**src/rtl/mips_pkg.sv**
```systemverilog
// Shared MIPS datapath widths and architectural constants.
package mips_pkg;
  localparam int DATA_W = 32;
  localparam int ADDR_W = 5;
  localparam logic [ADDR_W-1:0] REG_ZERO = '0;
endpackage

```
**src/rtl/wb_bypass_lookup.sv**
```systemverilog
// Youngest-match search over the occupied writeback slots for one read port.
module wb_bypass_lookup #(
  parameter int DATA_W = mips_pkg::DATA_W,
  parameter int ADDR_W = mips_pkg::ADDR_W,
  parameter int DEPTH  = 4,
  localparam int PTR_W = $clog2(DEPTH),
  localparam int CNT_W = PTR_W + 1
) (
  input  logic [PTR_W-1:0]              rd_ptr,
  input  logic [CNT_W-1:0]              count,
  input  logic [DEPTH-1:0][ADDR_W-1:0]  slot_addr,
  input  logic [DEPTH-1:0][DATA_W-1:0]  slot_data,
  input  logic [ADDR_W-1:0]             lookup_addr,
  output logic                          hit,
  output logic [DATA_W-1:0]             data
);
  import mips_pkg::REG_ZERO;

  logic [PTR_W-1:0] idx;

  // Walk oldest to youngest so the last match left standing is the youngest.
  always_comb begin
    hit  = 1'b0;
    data = '0;
    idx  = '0;
    for (int i = 0; i < DEPTH; i++) begin
      idx = rd_ptr + PTR_W'(i);
      if (CNT_W'(i) < count && slot_addr[idx] == lookup_addr &&
          lookup_addr != ADDR_W'(REG_ZERO)) begin
        hit  = 1'b1;
        data = slot_data[idx];
      end
    end
  end
endmodule

```
**src/rtl/reg_wb_buffer.sv**
```systemverilog
// Register writeback FIFO: queues writebacks until the RF write port is granted
// and exposes the youngest pending value on two bypass read ports.
module reg_wb_buffer #(
  parameter int DATA_W = mips_pkg::DATA_W,
  parameter int ADDR_W = mips_pkg::ADDR_W,
  parameter int DEPTH  = 4
) (
  input  logic                      clk,
  input  logic                      rst_n,
  input  logic                      in_valid,
  output logic                      in_ready,
  input  logic [ADDR_W-1:0]         in_addr,
  input  logic [DATA_W-1:0]         in_data,
  input  logic                      rf_grant,
  output logic                      rf_we,
  output logic [ADDR_W-1:0]         rf_waddr,
  output logic [DATA_W-1:0]         rf_wdata,
  input  logic [ADDR_W-1:0]         byp_addr_1,
  input  logic [ADDR_W-1:0]         byp_addr_2,
  output logic                      byp_hit_1,
  output logic                      byp_hit_2,
  output logic [DATA_W-1:0]         byp_data_1,
  output logic [DATA_W-1:0]         byp_data_2,
  output logic [$clog2(DEPTH):0]    count
);
  import mips_pkg::REG_ZERO;

  localparam int PTR_W = $clog2(DEPTH);
  localparam int CNT_W = PTR_W + 1;
  localparam int NUM_RD = 2;

  logic [DEPTH-1:0][ADDR_W-1:0] addr_q;
  logic [DEPTH-1:0][DATA_W-1:0] data_q;
  logic [PTR_W-1:0]             wr_ptr, rd_ptr;
  logic [CNT_W-1:0]             cnt_q;
  logic                         push, pop;

  assign in_ready = cnt_q < CNT_W'(DEPTH);
  assign rf_we    = (cnt_q != '0) && rf_grant;
  assign rf_waddr = addr_q[rd_ptr];
  assign rf_wdata = data_q[rd_ptr];
  assign count    = cnt_q;

  // Writes to r0 complete the handshake but never occupy a slot.
  assign push = in_valid && in_ready && (in_addr != ADDR_W'(REG_ZERO));
  assign pop  = rf_we;

  always_ff @(posedge clk or negedge rst_n) begin
    if (!rst_n) begin
      addr_q <= '0;
      data_q <= '0;
      wr_ptr <= '0;
      rd_ptr <= '0;
      cnt_q  <= '0;
    end else begin
      if (push) begin
        addr_q[wr_ptr] <= in_addr;
        data_q[wr_ptr] <= in_data;
        wr_ptr         <= wr_ptr + 1'b1;
      end
      if (pop)
        rd_ptr <= rd_ptr + 1'b1;
      case ({push, pop})
        2'b10:   cnt_q <= cnt_q + 1'b1;
        2'b01:   cnt_q <= cnt_q - 1'b1;
        default: cnt_q <= cnt_q;
      endcase
    end
  end

  logic [NUM_RD-1:0][ADDR_W-1:0] byp_addr;
  logic [NUM_RD-1:0]             byp_hit;
  logic [NUM_RD-1:0][DATA_W-1:0] byp_data;

  assign byp_addr = {byp_addr_2, byp_addr_1};

  for (genvar p = 0; p < NUM_RD; p++) begin : g_byp
    wb_bypass_lookup #(
      .DATA_W(DATA_W),
      .ADDR_W(ADDR_W),
      .DEPTH (DEPTH)
    ) u_lookup (
      .rd_ptr     (rd_ptr),
      .count      (cnt_q),
      .slot_addr  (addr_q),
      .slot_data  (data_q),
      .lookup_addr(byp_addr[p]),
      .hit        (byp_hit[p]),
      .data       (byp_data[p])
    );
  end

  assign byp_hit_1  = byp_hit[0];
  assign byp_hit_2  = byp_hit[1];
  assign byp_data_1 = byp_data[0];
  assign byp_data_2 = byp_data[1];
endmodule

```
**config.mk**
```make
export PLATFORM = asap7
export DESIGN_NAME = reg_wb_buffer
export DESIGN_NICKNAME = d
export VERILOG_FILES = /design/src/rtl/mips_pkg.sv /design/src/rtl/wb_bypass_lookup.sv /design/src/rtl/reg_wb_buffer.sv
export SDC_FILE = /design/constraint.sdc
export NUM_CORES = 1
export LEC_CHECK = 0
export BUFFER_PORTS_ARGS = -buffer_cell BUFx2_ASAP7_75t_R
export CAP_MARGIN = 20
export CORE_MARGIN = 1
export CORE_UTILIZATION = 40
export CORNER = WC
export CTS_BUF_LIST = BUFx8_ASAP7_75t_R BUFx16f_ASAP7_75t_R
export DETAILED_ROUTE_END_ITERATION = 6
export GPL_ROUTABILITY_DRIVEN = 0
export REMOVE_ABC_BUFFERS = 1
export SYNTH_ARGS = -nofsm -noshare
export SYNTH_HDL_FRONTEND = slang
export SYNTH_SLANG_ARGS = --single-unit
```
**constraint.sdc**
```tcl
# times in ps, capacitances in fF
create_clock -name clk -period 1040 [get_ports clk]
set_clock_uncertainty 20 [all_clocks]
set_input_delay 0 -clock clk [delete_from_list [all_inputs] [get_ports clk]]
set_output_delay 0 -clock clk [all_outputs]
set_load 5 [all_outputs]
```
== Yosys cells after proc, flatten, opt, wreduce, memory -nomap -nowiden ==
Index checks and enable logic that the tools add are counted.

* Bits in registers: 155
* Input bits: 51

* Eq/ne operators: 10
* $lt $le $gt $ge: 11
* Mux-type cells: 39
* Reductions and logical operators: 25
* Add/subtract/negate cells: 6

{| class="wikitable"
|+ Operators with widths
! operator !! count
|-
| $mux W32 || 13
|-
| $bmux W32 S2 || 4
|-
| $bwmux W128 || 1
|-
| $demux W32 S2 || 1
|-
| $bmux W5 S2 || 4
|-
| $eq A5 B5 Y1 || 8
|-
| $mux W5 || 5
|-
| $bwmux W20 || 1
|-
| $logic_and A1 B1 Y1 || 20
|-
| $lt A2 B3 Y1 const B || 5
|-
| $reduce_bool A5 Y1 || 3
|-
| $demux W5 S2 || 1
|-
| $mux W1 || 8
|-
| $lt A1 B3 Y1 const A || 2
|-
| $lt A2 B3 Y1 const A || 2
|-
| $pmux W3 S2 || 1
|-
| $add A2 B1 Y2 const B || 2
|-
| $add A2 B2 Y2 const B || 2
|-
| $add A3 B1 Y3 const B || 1
|-
| $lt A3 B3 Y1 const B || 1
|-
| $reduce_bool A3 Y1 || 1
|-
| $sub A3 B1 Y3 const B || 1
|-
| $eq A2 B1 Y1 const B || 1
|-
| $eq A2 B2 Y1 const B || 1
|-
| other kinds (2) || 2
|}

== Logic depth before layout (Yosys ltp) ==
* Depth in word-level cells: 9
* Depth in mapped cells: 13

== Modules after synthesis ==
A second synthesis with hierarchy kept.

* Cell total of the unflattened synthesis: 2549
* Area, all modules: 285.360 um2

{| class="wikitable"
|+ Modules (own cells, without submodules)
! module !! area each (um2) !! cells each !! instances
|-
| wb_bypass_lookup || 81.575 || 836 || 2
|-
| reg_wb_buffer || 122.210 || 877 || 1
|}

== Worst setup path after synthesis ==
No wires, ideal clock.

* Kind: reg-to-output
* Start: register rd_ptr[0]
* End: output port byp_data_2[21]
* Data arrival time: 613.8 ps
* Path slack: 406.2 ps
* Stages on the path, launching flop included: 11
* Path through: DFFASRHQNx1 INVx1 BUFx3 OA211x2 OR3x1 AO22x1 OR5x1 AOI21x1 BUFx6f OA211x2 OA22x2

* Longest elaborated chain between the ends: 9
* Elaborated cells on any way between the ends: 35

{| class="wikitable"
|+ Ends and longest elaborated chain
! item !! RTL line !! text
|-
| start, declared || reg_wb_buffer.sv:34 || <nowiki>logic [PTR_W-1:0] wr_ptr, rd_ptr;</nowiki>
|-
| start signal, assigned || reg_wb_buffer.sv:62 || <nowiki>rd_ptr <= rd_ptr + 1'b1;</nowiki>
|-
| $add A2 B1 Y2 or $bmux W5 S2 (tied branches) || wb_bypass_lookup.sv:27, wb_bypass_lookup.sv:28 ||
|-
| $bmux W5 S2 or $mux W5 (tied branches) || wb_bypass_lookup.sv:28 || <nowiki>if (CNT_W'(i) < count && slot_addr[idx] == lookup_addr &&</nowiki>
|-
| $mux W5 (implied by the code) or $eq A5 B5 Y1 (tied branches) || wb_bypass_lookup.sv:28 ||
|-
| $eq A5 B5 Y1 or $logic_and A1 B1 Y1 (tied branches) || wb_bypass_lookup.sv:28 ||
|-
| $logic_and A1 B1 Y1 || wb_bypass_lookup.sv:28 ||
|-
| $logic_and A1 B1 Y1 or $mux W32 (tied branches) || wb_bypass_lookup.sv:28 ||
|-
| $mux W32 (2 in a row) || wb_bypass_lookup.sv:28 ||
|-
| $mux W32 (*) || wb_bypass_lookup.sv:28 ||
|-
| end, declared || reg_wb_buffer.sv:23 || <nowiki>output logic [DATA_W-1:0] byp_data_2,</nowiki>
|}

Mark *: on every way between the ends. The rest lies on a longest branch, timed or not. The select of a mux whose other input is x is not followed.

== Final worst setup path ==
* Start: register rd_ptr[1]
* End: output port byp_data_2[24]

Same word-level chain as after synthesis.

==> impl_metrics.prom <==
# TYPE chip_impl_metric gauge
chip_impl_metric{name="slowest_delay",unit="ps"} 111
chip_impl_metric{name="cts_buffers",unit=""} 17
chip_impl_info{name="min_path_type",value="in2reg"} 1
chip_impl_info{name="critical_path.slowest_cell",value="DFFASRHQNx1"} 1
chip_impl_metric{name="m2_usage",unit="%"} 24.6
chip_impl_metric{name="grt_remaining_overflow",unit=""} 0
chip_impl_metric{name="synth.ff_latch_count",unit=""} 155
chip_impl_metric{name="detailroute.via_count",unit=""} 17174
chip_impl_info{name="run_status",value="complete, no violations"} 1
chip_impl_metric{name="worst-slew-pin-transition",unit="ps"} 261
chip_impl_metric{name="cts_setup_buffers",unit=""} 0
chip_impl_metric{name="initialDrtViolationCount",unit=""} 397
chip_impl_info{name="endpoint_kind",value="output pin"} 1
chip_impl_metric{name="boundaryPins",unit=""} 159
chip_impl_metric{name="globalRouteTotalUtil",unit="%"} 10.3
chip_impl_info{name="tritoncts",value="done"} 1
chip_impl_metric{name="p_leak",unit="nW"} 2580
chip_impl_metric{name="synthArstFlopShare",unit="%"} 100
chip_impl_metric{name="yosys_warnings",unit=""} 1
chip_impl_metric{name="layout_fillers",unit=""} 2758
chip_impl_metric{name="cts_hold_buf",unit=""} 199
chip_impl_metric{name="period_minus_slack",unit="ps"} 972
chip_impl_metric{name="power-per-cell-area",unit="mW/mm2"} 6530
chip_impl_info{name="layout_common_cells",value="372 x AO21x1, 365 x BUFx2, 196 x OA211x2, 184 x NOR2x1"} 1
chip_impl_metric{name="grt_util_m3",unit="%"} 20.8
chip_impl_metric{name="slew_violations",unit=""} 0
chip_impl_metric{name="m4_usage",unit="%"} 2.33
chip_impl_metric{name="die-width",unit="um"} 24.6
chip_impl_metric{name="number_of_global_route_vias_before_repair",unit=""} 15230
chip_impl_metric{name="stdcell_area",unit="um2"} 238
chip_impl_metric{name="port_buffers",unit=""} 158
chip_impl_metric{name="areaGrowthSynthToFinish",unit="%"} 16.0
chip_impl_metric{name="post-dp-hpwl",unit="um"} 3470
chip_impl_metric{name="layout_worst_path_cycle_share",unit="%"} 93.5
chip_impl_metric{name="yosys.cell_types.count",unit=""} 38
chip_impl_metric{name="nets",unit=""} 2148
chip_impl_metric{name="max_cap_viol_count",unit=""} 0
chip_impl_metric{name="clock_sinks",unit=""} 155
chip_impl_metric{name="core_region_area",unit="um2"} 506
chip_impl_metric{name="ir_drop",unit="mV"} 2.05
chip_impl_info{name="clk_root_buffer_cell",value="BUFx8"} 1
chip_impl_metric{name="fin_setup_tns",unit="ps"} 0
chip_impl_metric{name="dr.pass1.iters",unit=""} 4
chip_impl_metric{name="placement_rows",unit=""} 83
chip_impl_info{name="most_frequent_cell_on_the_critical_path",value="OA211x2"} 1
chip_impl_info{name="startpoint_type",value="flip-flop"} 1
chip_impl_metric{name="totalWireLength",unit="um"} 5260
chip_impl_metric{name="grt_pass1_wl",unit="um"} 8100
chip_impl_metric{name="h_tree_depth",unit=""} 4
chip_impl_metric{name="timing.final.setup_violations",unit=""} 0
chip_impl_metric{name="maximum_number_of_pins_on_one_net_before_global_route_repair",unit=""} 90
chip_impl_metric{name="overall_die_area",unit="um2"} 607
chip_impl_metric{name="post_synth.cell_area_avg",unit="um2"} 0.119
chip_impl_metric{name="syn_inst",unit=""} 1721
chip_impl_info{name="rr_startpoint",value="count[2]"} 1
chip_impl_metric{name="synth-seq-area-share",unit="%"} 28.6
chip_impl_info{name="timing.hold.worst.start",value="in_data[17]"} 1
chip_impl_metric{name="netlist_area",unit="um2"} 205
chip_impl_metric{name="critPathMaxFanout",unit=""} 89
chip_impl_info{name="mostFrequentLayoutCell",value="AO21x1"} 1
chip_impl_metric{name="critical_path_required",unit="ps"} 1020
chip_impl_metric{name="reg_clk_slew_reported_paths",unit="ps"} 20
chip_impl_metric{name="worstSkewPairLatency",unit="ps"} 115
chip_impl_metric{name="max_clock_freq",unit="MHz"} 1030
chip_impl_metric{name="critical_path_arrival",unit="ps"} 952
chip_impl_metric{name="slew_headroom",unit="%"} 18.4
chip_impl_info{name="ys.flop_type",value="DFFASRHQNx1"} 1
chip_impl_info{name="rsz0062_at_grt",value="false"} 1
chip_impl_metric{name="detail-route-antenna-nets",unit=""} 0
chip_impl_metric{name="fp.dieH",unit="um"} 24.6
chip_impl_info{name="globalRoute.busiestLayer",value="M2"} 1
chip_impl_info{name="critical_path.cell_chain",value="BUFx6f > NAND2x1 > OA211x2 > OR3x1 > AO22x1 > OR5x1 > AOI21x1 > BUFx3 > OA211x2 > OA22x2 > BUFx2"} 1
chip_impl_info{name="setup.worst_path.start",value="rd_ptr[1]"} 1
chip_impl_metric{name="route.detailed.drc",unit=""} 0
chip_impl_metric{name="placed_inst_area",unit="um2"} 217
chip_impl_metric{name="drt-wirelength-per-cell",unit="um"} 2.31
chip_impl_metric{name="initial_utilization",unit="%"} 40.5
chip_impl_metric{name="bufs_on_longest_clock_path",unit=""} 2
chip_impl_info{name="worstSetupPathType",value="reg2out"} 1
chip_impl_metric{name="finish.utilization",unit="%"} 47.0
chip_impl_metric{name="final_layout_size_suffix_gt1_share",unit="%"} 40.8
chip_impl_metric{name="finalHoldViolations",unit=""} 0
chip_impl_metric{name="num_antenna_cells",unit=""} 0
chip_impl_metric{name="via_per_inst",unit=""} 7.55
-- power breakdown --
group / leakage (nW) / switching [W] / internal (W)
Sequential: 364 / 0.0000743 / 0.000241
Clock: 137 / 0.0000610 / 0.0000949
Combinational: 2080 / 0.000568 / 0.000513
Total: 2580 / 0.000703 / 0.000849
-- kinds of logic after synthesis --
| logic type | after synthesis | synth area share (%) |
|---|---|---|
| AOI/OAI and AO/OA | 743 | 38.1 |
| other | 1 | 0.0213 |
| and+or+nand+nor | 482 | 20.9 |
| buffers and inverters | 306 | 9.63 |
| xor gates and xnor gates | 34 | 2.66 |
| DFF | 155 | 28.6 |
-- Yosys cell counts, types with 25 or more instances --
master	n	area (um2)
INVx1	125	5.47
OA211x2	196	22.9
XNOR2x2	25	4.01
OA22x2	54	7.87
DFFASRHQNx1	155	58.8
OR2x2	66	5.77
NAND2x1	134	11.7
NOR2x1	184	16.1
AND2x2	36	3.15
AO21x1	372	32.5
BUFx2	155	11.3
OA21x2	53	5.41
OR3x1	29	2.54
-- sequential cells by signal (all words and copies together) (netlist names) --
signal / cells
count: 3
addr_q: 20
wr_ptr: 2
rd_ptr: 2
data_q: 128
-- critical path: cells and delay by family (launching register included) --
kind / cells / cell delay (ps)
flip-flops: 1 / 111
buffers and inverters: 3 / 224
AO/OA/AOI/OAI: 5 / 284
AND/OR/NAND/NOR: 3 / 189
-- final cells by class --
class | count | area [um2] | area share (%)
Clock buffer | 19 | 5.66 | 2.38
Sequential cell | 155 | 58.8 | 24.7
Inverter | 126 | 5.58 | 2.35
Tie cell | 155 | 6.78 | 2.85
Multi-Input combinational cell | 1259 | 127 | 53.2
Tap cell | 166 | 4.84 | 2.03
Timing Repair Buffer | 383 | 28.8 | 12.1
Clock inverter | 13 | 0.948 | 0.398
-- routing by layer --
| layer | vias up | wire [um] |
|---|---|---|
| M1 | 6575 | - |
| M2 | 9569 | 2140 |
| M3 | 937 | 2540 |
| M4 | 93 | 456 |
| M5 | 0 | 127 |
| M6 | 0 | 0 |
| M7 | - | 0 |
-- stage by stage --
step                      worst slack (ps)  instances  total power (W)  hold slack (ps)
after floorplan                      -2163       1695          0.00119            -48.2
after global placement                 210       2045          0.00136             5.99
after detailed placement               200       2045          0.00136             5.35
after CTS                             71.4       2276          0.00155            0.562
after global routing                  38.0       2276          0.00162            0.273
final                                 67.8       2276          0.00155             7.64
-- final timing paths --
path,cells after the start,slack (ps),to
worst max-delay path,11,68,byp_data_2[24]
worst min-delay path,6,8,data_q[81]
worst max register to register,6,514,data_q[5]
worst min register to register,2,93,data_q[88]
max in group asynchronous,7,883,addr_q[7]
min in group asynchronous,6,18,data_q[73]
Power figures use the tool's default switching activity.
